Note: the PDK is modified. The flow below ran on IHP SG13G2 with a modified .lib file, in which the cells' delays, pin capacitances and power were randomly rescaled. The results are therefore not those of the original IHP SG13G2. The other PDK files (.lef, .gds, wire RC) are unchanged.

$ cat src/rtl/chacha20_pkg.sv
// Shared ChaCha20 constants, sequencer FSM states and the RFC 8439 initial-state builder.
package chacha20_pkg;

  localparam int WORD_W      = 32;
  localparam int STATE_WORDS = 16;
  localparam int STATE_W     = WORD_W * STATE_WORDS;

  localparam logic [WORD_W-1:0] SIGMA0 = 32'h6170_7865;
  localparam logic [WORD_W-1:0] SIGMA1 = 32'h3320_646e;
  localparam logic [WORD_W-1:0] SIGMA2 = 32'h7962_2d32;
  localparam logic [WORD_W-1:0] SIGMA3 = 32'h6b20_6574;

  typedef enum logic [2:0] {
    ST_IDLE,
    ST_LOAD,
    ST_RUN,
    ST_OUT,
    ST_FIN
  } seq_state_e;

  // Word i lands at [32i+31:32i]: sigma, key, counter, nonce.
  function automatic logic [STATE_W-1:0] build_state(
    input logic [255:0]        key,
    input logic [95:0]         nonce,
    input logic [WORD_W-1:0]   ctr
  );
    return {nonce, ctr, key, SIGMA3, SIGMA2, SIGMA1, SIGMA0};
  endfunction

endpackage

$ cat src/rtl/chacha20_block_sequencer_if.sv
// Keystream valid/ready bus between the block sequencer and its consumer.
interface chacha20_block_sequencer_if;
  import chacha20_pkg::*;

  logic               ks_valid;
  logic               ks_ready;
  logic [STATE_W-1:0] ks_data;
  logic               ks_last;

  modport master (output ks_valid, output ks_data, output ks_last, input ks_ready);
  modport slave  (input ks_valid, input ks_data, input ks_last, output ks_ready);

endinterface

$ cat src/rtl/chacha20_feed_forward.sv
// Feed-forward stage: per-word mod 2^32 sum of the initial state and the 20-round output.
module chacha20_feed_forward
  import chacha20_pkg::*;
(
  input  logic [STATE_W-1:0] init_state_i,
  input  logic [STATE_W-1:0] round_out_i,
  output logic [STATE_W-1:0] sum_o
);

  for (genvar i = 0; i < STATE_WORDS; i++) begin : g_word
    assign sum_o[WORD_W*i +: WORD_W] = init_state_i[WORD_W*i +: WORD_W]
                                     + round_out_i[WORD_W*i +: WORD_W];
  end

endmodule

$ cat src/rtl/chacha20_block_sequencer.sv
// Sequences ChaCha20 keystream blocks around a fixed-latency serial encoder.
// Optional macro CHACHA20_CTR_OVERFLOW_EN: stop the job and flag ctr_overflow on counter wrap.
module chacha20_block_sequencer
  import chacha20_pkg::*;
#(
  parameter int ENCODER_LATENCY = 80
) (
  input  logic                clock,
  input  logic                clear,
  input  logic                start,
  input  logic [255:0]        key,
  input  logic [95:0]         nonce,
  input  logic [WORD_W-1:0]   counter_init,
  input  logic [15:0]         num_blocks,
  output logic                busy,
  output logic                enc_set_state,
  output logic [STATE_W-1:0]  enc_round_input,
  input  logic [STATE_W-1:0]  enc_round_output,
  chacha20_block_sequencer_if.master ks,
`ifdef CHACHA20_CTR_OVERFLOW_EN
  output logic                ctr_overflow,
`endif
  output logic                done
);

  localparam int LAT_W = $clog2(ENCODER_LATENCY + 1);
  localparam logic [LAT_W-1:0] LAT_LAST = LAT_W'(ENCODER_LATENCY - 1);

  seq_state_e         state_q, state_d;
  logic [255:0]       key_q, key_d;
  logic [95:0]        nonce_q, nonce_d;
  logic [WORD_W-1:0]  ctr_q, ctr_d;
  logic [15:0]        remain_q, remain_d;
  logic [LAT_W-1:0]   lat_q, lat_d;
  logic [STATE_W-1:0] enc_in_q, enc_in_d;
  logic [STATE_W-1:0] ks_data_q, ks_data_d;
`ifdef CHACHA20_CTR_OVERFLOW_EN
  logic               ovf_q, ovf_d;
`endif

  logic [STATE_W-1:0] init_state;
  logic [STATE_W-1:0] ff_sum;

  // The counter only advances on a handshake, so this is the state of the block in flight.
  assign init_state = build_state(key_q, nonce_q, ctr_q);

  chacha20_feed_forward u_feed_forward (
    .init_state_i (init_state),
    .round_out_i  (enc_round_output),
    .sum_o        (ff_sum)
  );

  always_comb begin
    // NOTE: every _d starts as its _q so no path through the case can infer a latch.
    state_d   = state_q;
    key_d     = key_q;
    nonce_d   = nonce_q;
    ctr_d     = ctr_q;
    remain_d  = remain_q;
    lat_d     = lat_q;
    enc_in_d  = enc_in_q;
    ks_data_d = ks_data_q;
`ifdef CHACHA20_CTR_OVERFLOW_EN
    ovf_d     = ovf_q;
`endif
    unique case (state_q)
      ST_IDLE: begin
        if (start) begin
          key_d    = key;
          nonce_d  = nonce;
          ctr_d    = counter_init;
          remain_d = num_blocks;
`ifdef CHACHA20_CTR_OVERFLOW_EN
          ovf_d    = 1'b0;
`endif
          state_d  = (num_blocks == 16'd0) ? ST_FIN : ST_LOAD;
        end
      end
      ST_LOAD: begin
        enc_in_d = init_state;
        lat_d    = '0;
        state_d  = ST_RUN;
      end
      ST_RUN: begin
        if (lat_q == LAT_LAST) begin
          ks_data_d = ff_sum;
          state_d   = ST_OUT;
        end else begin
          lat_d = lat_q + LAT_W'(1);
        end
      end
      ST_OUT: begin
        if (ks.ks_ready) begin
          remain_d = remain_q - 16'd1;
          ctr_d    = ctr_q + 32'd1;
          if (remain_q == 16'd1) begin
            state_d = ST_FIN;
          end
`ifdef CHACHA20_CTR_OVERFLOW_EN
          else if (ctr_q == '1) begin
            state_d = ST_FIN;
            ovf_d   = 1'b1;
          end
`endif
          else begin
            state_d = ST_LOAD;
          end
        end
      end
      ST_FIN:  state_d = ST_IDLE;
      default: state_d = ST_IDLE;
    endcase
  end

  // NOTE: sequential state uses non-blocking assignments so all registers update together.
  always_ff @(posedge clock) begin
    if (clear) begin
      state_q   <= ST_IDLE;
      key_q     <= '0;
      nonce_q   <= '0;
      ctr_q     <= '0;
      remain_q  <= '0;
      lat_q     <= '0;
      enc_in_q  <= '0;
      ks_data_q <= '0;
`ifdef CHACHA20_CTR_OVERFLOW_EN
      ovf_q     <= 1'b0;
`endif
    end else begin
      state_q   <= state_d;
      key_q     <= key_d;
      nonce_q   <= nonce_d;
      ctr_q     <= ctr_d;
      remain_q  <= remain_d;
      lat_q     <= lat_d;
      enc_in_q  <= enc_in_d;
      ks_data_q <= ks_data_d;
`ifdef CHACHA20_CTR_OVERFLOW_EN
      ovf_q     <= ovf_d;
`endif
    end
  end

  assign busy            = (state_q != ST_IDLE);
  assign enc_set_state   = (state_q == ST_LOAD);
  assign enc_round_input = enc_set_state ? init_state : enc_in_q;
  assign ks.ks_valid     = (state_q == ST_OUT);
  assign ks.ks_data      = ks_data_q;
  assign ks.ks_last      = (state_q == ST_OUT) && (remain_q == 16'd1);
  assign done            = (state_q == ST_FIN);
`ifdef CHACHA20_CTR_OVERFLOW_EN
  assign ctr_overflow    = ovf_q;
`endif

endmodule

$ cat src/flat_wrapper.sv
// flat-port wrapper written by rule: the top's interface ports become plain ports
module chacha20_block_sequencer_flat import chacha20_pkg::*;
#(
  parameter int ENCODER_LATENCY = 80
)
  (clock, clear, start, key, nonce, counter_init, num_blocks, busy, enc_set_state, enc_round_input, enc_round_output, done, ks_ks_valid, ks_ks_data, ks_ks_last, ks_ks_ready);
  chacha20_block_sequencer_if ks_i ();
  input  logic clock;
  input  logic clear;
  input  logic start;
  input  logic [255:0] key;
  input  logic [95:0] nonce;
  input  logic [WORD_W-1:0] counter_init;
  input  logic [15:0] num_blocks;
  output logic busy;
  output logic enc_set_state;
  output logic [STATE_W-1:0] enc_round_input;
  input  logic [STATE_W-1:0] enc_round_output;
  output logic done;
  output wire logic [$bits(ks_i.ks_valid)-1:0] ks_ks_valid;
  output wire logic [$bits(ks_i.ks_data)-1:0] ks_ks_data;
  output wire logic [$bits(ks_i.ks_last)-1:0] ks_ks_last;
  input wire logic [$bits(ks_i.ks_ready)-1:0] ks_ks_ready;
  assign ks_ks_valid = ks_i.ks_valid;
  assign ks_ks_data = ks_i.ks_data;
  assign ks_ks_last = ks_i.ks_last;
  assign ks_i.ks_ready = ks_ks_ready;
  chacha20_block_sequencer #(.ENCODER_LATENCY(ENCODER_LATENCY)) u_core (.clock(clock), .clear(clear), .start(start), .key(key), .nonce(nonce), .counter_init(counter_init), .num_blocks(num_blocks), .busy(busy), .enc_set_state(enc_set_state), .enc_round_input(enc_round_input), .enc_round_output(enc_round_output), .ks(ks_i), .done(done));
endmodule
$ cat config.mk
export PLATFORM = ihp-sg13g2
export DESIGN_NAME = chacha20_block_sequencer_flat
export DESIGN_NICKNAME = d
export VERILOG_FILES = /design/src/rtl/chacha20_pkg.sv /design/src/rtl/chacha20_block_sequencer_if.sv /design/src/rtl/chacha20_feed_forward.sv /design/src/rtl/chacha20_block_sequencer.sv /design/src/flat_wrapper.sv
export SDC_FILE = /design/constraint.sdc
export NUM_CORES = 2
export LEC_CHECK = 0
export BUFFER_PORTS_ARGS = -buffer_cell sg13g2_buf_1
export CAP_MARGIN = 0
export CORE_AREA = 35 35 631 634
export DETAILED_ROUTE_END_ITERATION = 10
export DIE_AREA = 0 0 666 669
export LIB_FILES = /design/modified/sg13g2_stdcell_typ_1p20V_25C.lib
export PLACE_DENSITY = 0.83
export SLEW_MARGIN = 20
export SYNTH_ARGS = -nofsm -noshare
export SYNTH_HDL_FRONTEND = slang
export SYNTH_HIERARCHICAL = 1
export SYNTH_SLANG_ARGS = --single-unit
$ cat constraint.sdc
create_clock -name clock -period 1.95 [get_ports clock]
set_clock_uncertainty 0.05 [all_clocks]
set_input_delay 0.0975 -clock clock [delete_from_list [all_inputs] [get_ports clock]]
set_output_delay 0.0975 -clock clock [all_outputs]
set_load 0.03 [all_outputs]
$ cat ihp-sg13g2_excerpts/config.mk
# Some lines of ihp-sg13g2/config.mk
# The design's config.mk overrides what is set with ?=.
export DONT_USE_CELLS += \
sg13g2_lgcp_1 \
sg13g2_sighold \
sg13g2_slgcp_1 \
sg13g2_dfrbp_2
export MIN_ROUTING_LAYER    ?= Metal2
export MAX_ROUTING_LAYER    ?= Metal5
$ cat ihp-sg13g2_excerpts/tech.lef
# Some lines of ihp-sg13g2/lef/sg13g2_tech.lef
LAYER Metal1
  TYPE ROUTING ;
  DIRECTION HORIZONTAL ;
  PITCH 0.42 ;
  WIDTH 0.16 ;
END Metal1
LAYER Metal2
  TYPE ROUTING ;
  DIRECTION VERTICAL ;
  PITCH 0.48 ;
  WIDTH 0.20 ;
END Metal2
LAYER Metal3
  TYPE ROUTING ;
  DIRECTION HORIZONTAL ;
  PITCH 0.42 ;
  WIDTH 0.20 ;
END Metal3
LAYER Metal4
  TYPE ROUTING ;
  DIRECTION VERTICAL ;
  PITCH 0.48 ;
  WIDTH 0.20 ;
END Metal4
LAYER Metal5
  TYPE ROUTING ;
  DIRECTION HORIZONTAL ;
  PITCH 0.42 ;
  WIDTH 0.20 ;
END Metal5
# Some lines of ihp-sg13g2/lef/sg13g2_stdcell.lef
SITE CoreSite
  CLASS CORE ;
  SIZE 0.48 BY 3.78 ;
END CoreSite
$ cat ihp-sg13g2_excerpts/setRC.tcl
# Some lines of ihp-sg13g2/setRC.tcl
# Resistance in kohm and capacitance in pF, per um of wire. Final timing uses extracted values instead.
set_layer_rc -layer Metal2 -resistance 2.53519E-03 -capacitance 1.69121E-04
set_layer_rc -layer Metal3 -resistance 1.54329E-03 -capacitance 1.82832E-04
set_layer_rc -layer Metal4 -resistance 6.31424E-04 -capacitance 1.66454E-04
set_layer_rc -layer Metal5 -resistance 6.84051E-04 -capacitance 8.57431E-05
set_wire_rc -signal -resistance 2.07259E-03 -capacitance 1.73072E-04
set_wire_rc -clock -resistance 2.48603E-03 -capacitance 1.44812E-04
$ cat ihp-sg13g2_excerpts/modified/cells.lib
/* modified .lib: these are not the original PDK's values */
/* An excerpt, not the whole library; the values are the modified ones that the flow read. Cells:
   for some kinds of gate, the type with the most instances after synthesis. Some cells of the worst
   setup path after layout are included. Some of that path's arcs have their delay table, with only
   the index points near the path's slews and loads. Where several tables fit an arc's edges, the
   slowest sets its delay; tables that set no delay on this path are left out. The other tables are
   samples, cut to their first index points. Everything else is left out. */
/* /design/modified/sg13g2_stdcell_typ_1p20V_25C.lib (modified) */
library (sg13g2_stdcell_typ_1p20V_25C) {
  delay_model : table_lookup;
  capacitive_load_unit (1,pf);
  leakage_power_unit : "1pW";
  time_unit : "1ns";
  voltage_unit : "1V";
  input_threshold_pct_fall : 50;
  input_threshold_pct_rise : 50;
  nom_voltage : 1.2;
  output_threshold_pct_fall : 50;
  output_threshold_pct_rise : 50;
  slew_lower_threshold_pct_fall : 20;
  slew_lower_threshold_pct_rise : 20;
  slew_upper_threshold_pct_fall : 80;
  slew_upper_threshold_pct_rise : 80;
  power_lut_template (POWER_7x7ds1) {
    variable_1 : input_transition_time;
    variable_2 : total_output_net_capacitance;
  }
  lu_table_template (TIMING_DELAY_7x7ds1) {
    variable_1 : input_net_transition;
    variable_2 : total_output_net_capacitance;
  }
  power_lut_template (passive_POWER_7x1ds1) {
    variable_1 : input_transition_time;
  }
  cell (sg13g2_a21oi_1) {
    area : 9.072;
    cell_leakage_power : 156.833;
    pin (Y) {
      direction : "output";
      function : "!((A1*A2)+B1)";
      max_capacitance : 0.3;
      timing () {
        related_pin : "A2";
        timing_sense : negative_unate;
        timing_type : combinational;
        cell_rise (TIMING_DELAY_7x7ds1) {
          index_1 ("0.0186, 0.0966");
          index_2 ("0.001, 0.0234");
          values ( \
            "0.0445059, 0.151025", \
            "0.0673308, 0.177906" \
          );
        }
      }
      internal_power () {
        related_pin : "B1";
        rise_power (POWER_7x7ds1) {
          index_1 ("0.0186, 0.0966, 0.174");
          index_2 ("0.001, 0.0234, 0.039");
          values ( \
            "0.00260164, 0.00312072, 0.00307284", \
            "0.00253268, 0.00283201, 0.00288773", \
            "0.00271133, 0.0027432, 0.00281223" \
          );
        }
      }
    }
    pin (A1) {
      direction : "input";
      capacitance : 0.00256183;
    }
    pin (A2) {
      direction : "input";
      capacitance : 0.00259207;
    }
    pin (B1) {
      direction : "input";
      capacitance : 0.00244655;
    }
  }
  cell (sg13g2_and2_1) {
    area : 9.072;
    cell_leakage_power : 145.867;
    pin (X) {
      direction : "output";
      function : "(A*B)";
      max_capacitance : 0.3;
    }
    pin (A) {
      direction : "input";
      capacitance : 0.00236458;
    }
    pin (B) {
      direction : "input";
      capacitance : 0.00235859;
    }
  }
  cell (sg13g2_and3_1) {
    area : 12.7008;
    pin (X) {
      direction : "output";
      function : "(A*B*C)";
      max_capacitance : 0.3;
      timing () {
        related_pin : "B";
        timing_sense : positive_unate;
        timing_type : combinational;
        cell_rise (TIMING_DELAY_7x7ds1) {
          index_1 ("0.0186, 0.0966");
          index_2 ("0.001, 0.0234");
          values ( \
            "0.116944, 0.205995", \
            "0.153142, 0.243043" \
          );
        }
      }
    }
    pin (A) {
      direction : "input";
      capacitance : 0.00235822;
    }
    pin (B) {
      direction : "input";
      capacitance : 0.0023384;
    }
    pin (C) {
      direction : "input";
      capacitance : 0.00234591;
    }
  }
  cell (sg13g2_buf_1) {
    area : 7.2576;
    cell_leakage_power : 75.0156;
    pin (X) {
      direction : "output";
      function : "A";
      max_capacitance : 0.3;
    }
    pin (A) {
      direction : "input";
      capacitance : 0.00194652;
    }
  }
  cell (sg13g2_buf_2) {
    area : 9.072;
    pin (X) {
      direction : "output";
      function : "A";
      max_capacitance : 0.6;
      timing () {
        related_pin : "A";
        timing_sense : positive_unate;
        timing_type : combinational;
        cell_fall (TIMING_DELAY_7x7ds1) {
          index_1 ("0.0186, 0.0966");
          index_2 ("0.001, 0.0468");
          values ( \
            "0.0421229, 0.0845719", \
            "0.0671568, 0.110503" \
          );
        }
      }
    }
    pin (A) {
      direction : "input";
      capacitance : 0.00225256;
    }
  }
  cell (sg13g2_dfrbpq_1) {
    area : 48.9888;
    cell_leakage_power : 602.409;
    pin (Q) {
      direction : "output";
      function : "IQ";
      max_capacitance : 0.3;
      timing () {
        related_pin : "CLK";
        timing_sense : non_unate;
        timing_type : rising_edge;
        cell_fall (TIMING_DELAY_7x7ds1) {
          index_1 ("0.0186, 0.0966");
          index_2 ("0.001, 0.0234, 0.039");
          values ( \
            "0.141942, 0.192389, 0.224233", \
            "0.176542, 0.227105, 0.259075" \
          );
        }
      }
    }
    pin (CLK) {
      direction : "input";
      capacitance : 0.00213265;
      internal_power () {
        rise_power (passive_POWER_7x1ds1) {
          index_1 ("0.0186, 0.0966");
          values ( \
            "0.0204366, 0.0197219" \
          );
        }
      }
    }
    pin (D) {
      direction : "input";
      capacitance : 0.00109311;
    }
    pin (RESET_B) {
      direction : "input";
      capacitance : 0.00391673;
    }
    ff (IQ,IQN) {
      clear : "RESET_B'";
      clocked_on : "CLK";
      next_state : "D";
    }
  }
  cell (sg13g2_inv_1) {
    area : 5.4432;
    cell_leakage_power : 86.9444;
    pin (Y) {
      direction : "output";
      function : "!(A)";
      max_capacitance : 0.3;
      timing () {
        related_pin : "A";
        timing_sense : negative_unate;
        timing_type : combinational;
        cell_rise (TIMING_DELAY_7x7ds1) {
          index_1 ("0.0186, 0.0966");
          index_2 ("0.001, 0.0234");
          values ( \
            "0.0203591, 0.0840479", \
            "0.0394351, 0.126105" \
          );
        }
      }
    }
    pin (A) {
      direction : "input";
      capacitance : 0.00243733;
    }
  }
  cell (sg13g2_mux2_1) {
    area : 18.144;
    cell_leakage_power : 322.704;
    pin (X) {
      direction : "output";
      function : "(!S*A0)+(S*A1)";
      max_capacitance : 0.3;
      timing () {
        related_pin : "A0";
        timing_sense : positive_unate;
        timing_type : combinational;
        cell_rise (TIMING_DELAY_7x7ds1) {
          index_1 ("0.0186, 0.0966");
          index_2 ("0.001, 0.0234, 0.039");
          values ( \
            "0.0730967, 0.138437, 0.179507", \
            "0.105955, 0.171603, 0.212762" \
          );
        }
      }
    }
    pin (A0) {
      direction : "input";
      capacitance : 0.00278055;
    }
    pin (A1) {
      direction : "input";
      capacitance : 0.00288461;
    }
    pin (S) {
      direction : "input";
      capacitance : 0.00505031;
    }
  }
  cell (sg13g2_nand2_1) {
    area : 7.2576;
    cell_leakage_power : 65.8089;
    pin (Y) {
      direction : "output";
      function : "!(A*B)";
      max_capacitance : 0.3;
      internal_power () {
        related_pin : "B";
        rise_power (POWER_7x7ds1) {
          index_1 ("0.0186, 0.0966, 0.174");
          index_2 ("0.001, 0.0234, 0.039");
          values ( \
            "0.00234014, 0.00251714, 0.00248753", \
            "0.00215713, 0.00235383, 0.00236007", \
            "0.0022967, 0.00227985, 0.00232437" \
          );
        }
      }
    }
    pin (A) {
      direction : "input";
      capacitance : 0.0031168;
    }
    pin (B) {
      direction : "input";
      capacitance : 0.00321637;
    }
  }
  cell (sg13g2_nand3b_1) {
    area : 12.7008;
    pin (Y) {
      direction : "output";
      function : "!(!A_N*B*C)";
      max_capacitance : 0.3;
      timing () {
        related_pin : "A_N";
        timing_sense : positive_unate;
        timing_type : combinational;
        cell_fall (TIMING_DELAY_7x7ds1) {
          index_1 ("0.0186, 0.0966, 0.174");
          index_2 ("0.001, 0.0234, 0.039");
          values ( \
            "0.0510192, 0.143418, 0.205943", \
            "0.072165, 0.164577, 0.227281", \
            "0.0851784, 0.17764, 0.24047" \
          );
        }
      }
    }
    pin (A_N) {
      direction : "input";
      capacitance : 0.00240036;
    }
    pin (B) {
      direction : "input";
      capacitance : 0.00321094;
    }
    pin (C) {
      direction : "input";
      capacitance : 0.00322903;
    }
  }
  cell (sg13g2_nor2_1) {
    area : 7.2576;
    cell_leakage_power : 97.0205;
    pin (Y) {
      direction : "output";
      function : "!(A+B)";
      max_capacitance : 0.3;
    }
    pin (A) {
      direction : "input";
      capacitance : 0.00310149;
    }
    pin (B) {
      direction : "input";
      capacitance : 0.00297744;
    }
  }
  cell (sg13g2_nor2_2) {
    area : 10.8864;
    pin (Y) {
      direction : "output";
      function : "!(A+B)";
      max_capacitance : 0.3;
      timing () {
        related_pin : "A";
        timing_sense : negative_unate;
        timing_type : combinational;
        cell_fall (TIMING_DELAY_7x7ds1) {
          index_1 ("0.0186, 0.0966");
          index_2 ("0.001, 0.0234");
          values ( \
            "0.0163149, 0.0350637", \
            "0.033734, 0.0634565" \
          );
        }
      }
    }
    pin (A) {
      direction : "input";
      capacitance : 0.00591939;
    }
    pin (B) {
      direction : "input";
      capacitance : 0.00571641;
    }
  }
  cell (sg13g2_o21ai_1) {
    area : 9.072;
    cell_leakage_power : 100.046;
    pin (Y) {
      direction : "output";
      function : "!((A1+A2)*B1)";
      max_capacitance : 0.3;
      timing () {
        related_pin : "B1";
        timing_sense : negative_unate;
        timing_type : combinational;
        when : "(!A1 * A2)";
        cell_rise (TIMING_DELAY_7x7ds1) {
          index_1 ("0.0186, 0.0966, 0.174");
          index_2 ("0.001, 0.0234");
          values ( \
            "0.0220175, 0.0872449", \
            "0.0419933, 0.123695", \
            "0.0525103, 0.154098" \
          );
        }
      }
    }
    pin (A1) {
      direction : "input";
      capacitance : 0.0032704;
    }
    pin (A2) {
      direction : "input";
      capacitance : 0.00324038;
    }
    pin (B1) {
      direction : "input";
      capacitance : 0.00311334;
    }
  }
  cell (sg13g2_or2_1) {
    area : 9.072;
    cell_leakage_power : 76.9797;
    pin (X) {
      direction : "output";
      function : "(A+B)";
      max_capacitance : 0.3;
    }
    pin (A) {
      direction : "input";
      capacitance : 0.00224656;
    }
    pin (B) {
      direction : "input";
      capacitance : 0.00209038;
    }
  }
  cell (sg13g2_or3_1) {
    area : 12.7008;
    pin (X) {
      direction : "output";
      function : "(A+B+C)";
      max_capacitance : 0.3;
      timing () {
        related_pin : "B";
        timing_sense : positive_unate;
        timing_type : combinational;
        cell_fall (TIMING_DELAY_7x7ds1) {
          index_1 ("0.0186, 0.0966");
          index_2 ("0.001, 0.0234");
          values ( \
            "0.140918, 0.223403", \
            "0.171899, 0.25468" \
          );
        }
      }
    }
    pin (A) {
      direction : "input";
      capacitance : 0.00236075;
    }
    pin (B) {
      direction : "input";
      capacitance : 0.00230014;
    }
    pin (C) {
      direction : "input";
      capacitance : 0.0021868;
    }
  }
  cell (sg13g2_tiehi) {
    area : 7.2576;
    cell_leakage_power : 39.4849;
    pin (L_HI) {
      direction : "output";
      function : "1";
    }
  }
  cell (sg13g2_xnor2_1) {
    area : 14.5152;
    cell_leakage_power : 222.034;
    pin (Y) {
      direction : "output";
      function : "!(A^B)";
      max_capacitance : 0.3;
      timing () {
        related_pin : "B";
        timing_sense : positive_unate;
        timing_type : combinational;
        when : "A";
        cell_fall (TIMING_DELAY_7x7ds1) {
          index_1 ("0.0186, 0.0966");
          index_2 ("0.001, 0.0234, 0.039");
          values ( \
            "0.0654653, 0.148503, 0.206399", \
            "0.0946018, 0.179835, 0.237931" \
          );
        }
      }
    }
    pin (A) {
      direction : "input";
      capacitance : 0.00421634;
    }
    pin (B) {
      direction : "input";
      capacitance : 0.00381623;
    }
  }
}
The following results are with the modified .lib, not the original.
Use of the excerpt's cells after synthesis
instances and area
  cell              number  area (um^2)
  nand2_1           2091    15175.6
  dfrbpq_1          1434    70249.9
  a21oi_1           1242    11267.4
  buf_1             936     6793.1
  xnor2_1           692     10044.5
  and2_1            659     5978.4
  o21ai_1           437     3964.5
  nor2_1            409     2968.4
  mux2_1            394     7148.7
  inv_1             262     1426.1
  or2_1             194     1760.0
  buf_2             169     1533.2
  and3_1            62      787.4
  or3_1             33      419.1
  nand3b_1          32      406.4
  nor2_2            2       21.8
  tiehi             1       7.3
  other types (21)  1583    20418.5
  all cells         10632   160370.5

Cell delays on the worst setup path of the routed design
With extracted wires. A load is pins plus wire; the timer also models wire resistance, so a delay can differ from the table's value at that load.

launch
  path type = reg2reg
  launch clock arrival = 0.2937 ns

arcs
  cell           pins      edges         input wire delay (ns)  input transition (ns)  fanout  load capacitance (pF)  arc delay (ns)
  dfrbpq_1       CLK to Q  rise to fall  0.0000                 0.0173                 2       0.0226                 0.1897
  xnor2_1        B to Y    fall to fall  0.0007                 0.0706                 2       0.0147                 0.1363
  or3_1          B to X    fall to fall  0.0003                 0.0934                 1       0.0091                 0.2005
  a221oi_1       C1 to Y   fall to rise  0.0002                 0.0562                 1       0.0088                 0.1082
  buf_2          A to X    rise to rise  0.0001                 0.1408                 2       0.0181                 0.0925
  nor2_2         B to Y    rise to fall  0.0004                 0.0350                 2       0.0131                 0.0283
  nand3b_1       A_N to Y  fall to fall  0.0003                 0.0245                 1       0.0068                 0.0764
  buf_2          A to X    fall to fall  0.0001                 0.0562                 2       0.0186                 0.0704
  buf_2          A to X    fall to fall  0.0004                 0.0284                 2       0.0086                 0.0522
  a221oi_1       B2 to Y   fall to rise  0.0001                 0.0181                 1       0.0046                 0.1128
  buf_2          A to X    rise to rise  0.0001                 0.1017                 2       0.0130                 0.0785
  or4_1          B to X    rise to rise  0.0002                 0.0276                 1       0.0245                 0.1568
  (+3 left out)  -         -             -                      -                      -       -                      -
  nor4_2         D to Y    fall to rise  0.0002                 0.0316                 5       0.0357                 0.1907
  buf_1          A to X    rise to rise  0.0010                 0.2395                 1       0.0087                 0.0962
  nor4_2         D to Y    rise to fall  0.0002                 0.0347                 1       0.0076                 0.0253
  nor4_2         D to Y    fall to rise  0.0001                 0.0500                 3       0.0124                 0.0973
  buf_1          A to X    rise to rise  0.0000                 0.1109                 2       0.0076                 0.0734
  nand4_1        A to Y    rise to fall  0.0000                 0.0292                 1       0.0061                 0.0682
  nand4_1        C to Y    fall to rise  0.0001                 0.0751                 2       0.0143                 0.0667
  nor2_2         A to Y    rise to fall  0.0002                 0.0570                 3       0.0112                 0.0358
  o21ai_1        B1 to Y   fall to rise  0.0001                 0.0237                 1       0.0035                 0.0307
  and3_1         B to X    rise to rise  0.0000                 0.0601                 1       0.0045                 0.1501
  nand2_1        A to Y    rise to fall  0.0000                 0.0443                 1       0.0038                 0.0334
  a21oi_1        A2 to Y   fall to rise  0.0000                 0.0257                 1       0.0019                 0.0508

end of the path
  arrival time = 2.7944 ns
  data required time = 2.0815 ns
  setup slack = -0.7129 ns

The following results are with the modified .lib, not the original.
==> reports/qor.csv <==
stage,metric,value,unit
outcome,status,finished with violations,
drt,drcViolationCount,0,
timing,rsz0062_at_grt,true,
power,internal-power,109,mW
hold_path,min_path_type,input port to register,
timing,slew_headroom,84.7,%
logic_synthesis,synth_common_cells,"2091 x nand2_1, 1434 x dfrbpq_1, 1242 x a21oi_1",
setup_path,cp-endpoint,u_core/ks.ks_data[383]$_SDFFE_PP0P_,
setup_path,cp.required,2080,ps
logic_synthesis,yosysSeqAreaShare,43.8,%
setup_path,end_kind,register,
placement,placed_cells,14307,
timing,worst-slew-pin-transition,384,ps
setup_path,reg2reg_depth,26,
global_routing,overflow,0,
setup_path,critPathKind,register to register,
setup_path,reg2reg_slack,-710,ps
drt,dr.pass1.iters,8,
setup_path,worst-path-max-fanout,5,
flow_run,maxCapViolations,0,
clock_tree,clk-insertion-delay-late,300,ps
timing,drv_slew,0,
power,p_clk_share,27.1,%
finish,n_fill_cell,15443,
logic_synthesis,synth_top_cell_area_share,43.8,%
floorplan,dieHeight,669,um
floorplan,tapcell.inserted,0,
outcome,violations,"max-fanout violations, negative setup slack",
finish,area_growth,37.6,%
timing,fmaxAchievable,0.376,GHz
power,power.leakage,7750,nW
floorplan,row_count,157,
setup_path,r2r-end,u_core/ks.ks_data[383]$_SDFFE_PP0P_,
finish,fin_nets,17069,
timing,setup_violations,150,
power,p_sw,18.3,mW
drt,avgRoutedWirePerCell,45.0,um
clock_tree,clockRootBuffer,buf_16,
floorplan,die-area,446000,um2
logic_synthesis,synthDistinctLibCells,38,
global_routing,grt_first_pass_wirelength,917,mm
logic_synthesis,yosys_register_bits,1434,
timing,finalCritPeriodShare,137,%
clock_tree,clk_pin_slew_worst_paths,20,ps
global_routing,antenna_found_initial,40,
power,finalPower,127,mW
logic_synthesis,syn_avg_cell_area,15.1,um2
clock_tree,numCtsBuffers,229,
placement,portBuffers,1944,
finish,multi_input_area,77900,um2
timing,final_hold_viol_count,0,
finish,drive_above_1_share,5.64,%
power,p_sw_share,14.4,%
drt,drt_iter0_markers,16652,
logic_synthesis,syn_inst,10632,
logic_synthesis,yosysWarnings,5,
finish,postLayoutCellArea,221000,um2
logic_synthesis,yosysTopAreaCell,dfrbpq_1,
finish,instances_no_fill,16188,
power,pwr-share-seq,60.5,%
timing,fin_crit,2660,ps
placement,post_dp_cell_area,184000,um2
drt,vias,113163,
global_routing,grt_max_degree,17,
global_routing,groute.usage.overall,18.6,%
setup_path,crit_arrival,2790,ps
finish,fin_util,62.4,%
timing,setup_ws,-713,ps
power,vdd_ir_drop_max,0.0357,V
power,combPwrFrac,12.4,%
global_routing,grt_pass1_vias,98378,
logic_synthesis,synth.most_common_cell,nand2_1,
clock_tree,cts_max_path_buffers,4,
drt,wirelength,729,mm
logic_synthesis,synth_ff_type,dfrbpq_1,
setup_path,r2r_start,u_core/key_q[229]$_SDFFE_PP0P_,
setup_path,worstSetupStartpoint,u_core/key_q[229]$_SDFFE_PP0P_,
timing,whs,122,ps
placement,place_congestion,0.675,
setup_path,critPathLaunchType,register,
logic_synthesis,synthTopCellsByArea,"dfrbpq_1 44%, nand2_1 9.5%, a21oi_1 7.0%",
floorplan,io_pins,1945,
drt,viasPerCell,6.99,
drt,ant_nets,0,
clock_tree,cts-htree-levels,5,
finish,regArea,70300,um2
floorplan,start_util,45.4,%
power,p_per_area,576,nW/um2
timing,drv_fanout,2,
floorplan,die-width,666,um
clock_tree,tritoncts,done,
floorplan,core_area,354000,um2
logic_synthesis,syn_area,160000,um2
placement,dp_hpwl,460,mm
clock_tree,cts.sinks,1434,
==> cells by family (layout without fill, tap and decap cells) <==
group           after synthesis  after routing  synth area share, %
mux                         395            395                 4.47
other cells                   2           1684              0.00905
xor+xnor                   1002           1002                 9.07
simple gates               4162           4162                 21.4
flops                      1434           1434                 43.8
compound gates             2050           2050                 12.5
buf+inv                    1587           5461                 8.75
==> registers in the layout (all words and copies together) (netlist names) <==
signal             count
u_core/ctr_q          32
u_core/enc_in_q      512
u_core/key_q         256
u_core/ks.ks_data    512
u_core/lat_q           7
u_core/nonce_q        96
u_core/remain_q       16
u_core/state_q         3
==> power groups by stage <==
stage | Clock (mW) | Combinational, mW | Sequential (mW)
after floorplan | 0 | 7.87 | 76.9
final | 34.4 | 15.8 | 76.9
after global placement | 0 | 10.6 | 77.1
after detailed placement | 0 | 10.7 | 77.1
after CTS | 33.1 | 13.7 | 76.8
after global routing | 35.0 | 16.3 | 76.9
==> final cells by class <==
cell class                 instances  area share, %
clock buffer                     243           4.97
sequential                      1434           31.9
tie                             1662           5.47
antenna                           22         0.0543
timing repair buffer            4955           21.7
inverter                         262          0.650
clock inverter                     1        0.00329
multi-input combinational       7609           35.3
==> cell usage in the layout (no fill, tap or decap), drive strengths merged, types with 263 or more instances in the layout <==
master / instances
xnor2: 692
dfrbpq: 1434
and2: 660
nand2: 2091
dlygate4sd3: 1219
inv: 263
o21ai: 437
xor2: 310
nor2: 411
tiehi: 1539
buf: 3970
a21oi: 1247
mux2: 395
==> critical path, cell delays in order, from the launching register on <==
cell	delay, ps
dfrbpq_1	190
xnor2_1	140
or3_1	200
a221oi_1	110
buf_2	90
nor2_2	30
nand3b_1	80
buf_2	70
buf_2	50
a221oi_1	110
buf_2	80
or4_1	160
buf_2	90
a221oi_1	90
buf_2	90
nor4_2	190
buf_1	100
nor4_2	30
nor4_2	100
buf_1	70
nand4_1	70
nand4_1	70
nor2_2	40
o21ai_1	30
and3_1	150
nand2_1	30
a21oi_1	50
==> through the flow <==
| stage | TNS, ps | setup slack [ps] |
|---|---|---|
| 5_1_grt | -41040 | -779 |
| 2_1_floorplan | -350 | -133 |
| 3_3_place_gp | -5840 | -304 |
| 6_report | -36740 | -713 |
| 3_5_place_dp | -10110 | -364 |
| 4_1_cts | -8340 | -320 |
==> what timing repair did <==
| action | 4_1_cts | 5_1_grt |
|---|---|---|
| hold buffers | 1242 | 4 |
| endpoints found under the hold margin | 876 | 3 |
| endpoints found under the setup margin | 220 | 364 |
| pin swaps | 138 | 386 |
| setup buffers | 208 | 328 |
| gates resized for setup | 77 | 429 |
==> worst min path at each step <==
stage	to	start	slack (ps)	depth (start not counted)
finish	u_core/ks.ks_data[386]$_SDFFE_PP0P_	enc_round_output[386]	120	6
CTS	u_core/key_q[240]$_SDFFE_PP0P_	key[240]	0.1	4
detailed placement	u_core/key_q[105]$_SDFFE_PP0P_	key[105]	170	3
floorplan	u_core/key_q[0]$_SDFFE_PP0P_	key[0]	130	2
global route	u_core/nonce_q[1]$_SDFFE_PP0P_	nonce[1]	3	4
global placement	u_core/key_q[13]$_SDFFE_PP0P_	key[13]	170	3
==> per-layer routing <==
layer / track usage, % / vias up / wire [um]
Metal2: 42.3 / 52401 / 287000
Metal3: 26.2 / 14579 / 273000
Metal4: 7.63 / 1157 / 159000
Metal5: 0.338 / - / 10500
Metal1: - / 45026 / -
Note: power is estimated with default switching activity, not from simulation.
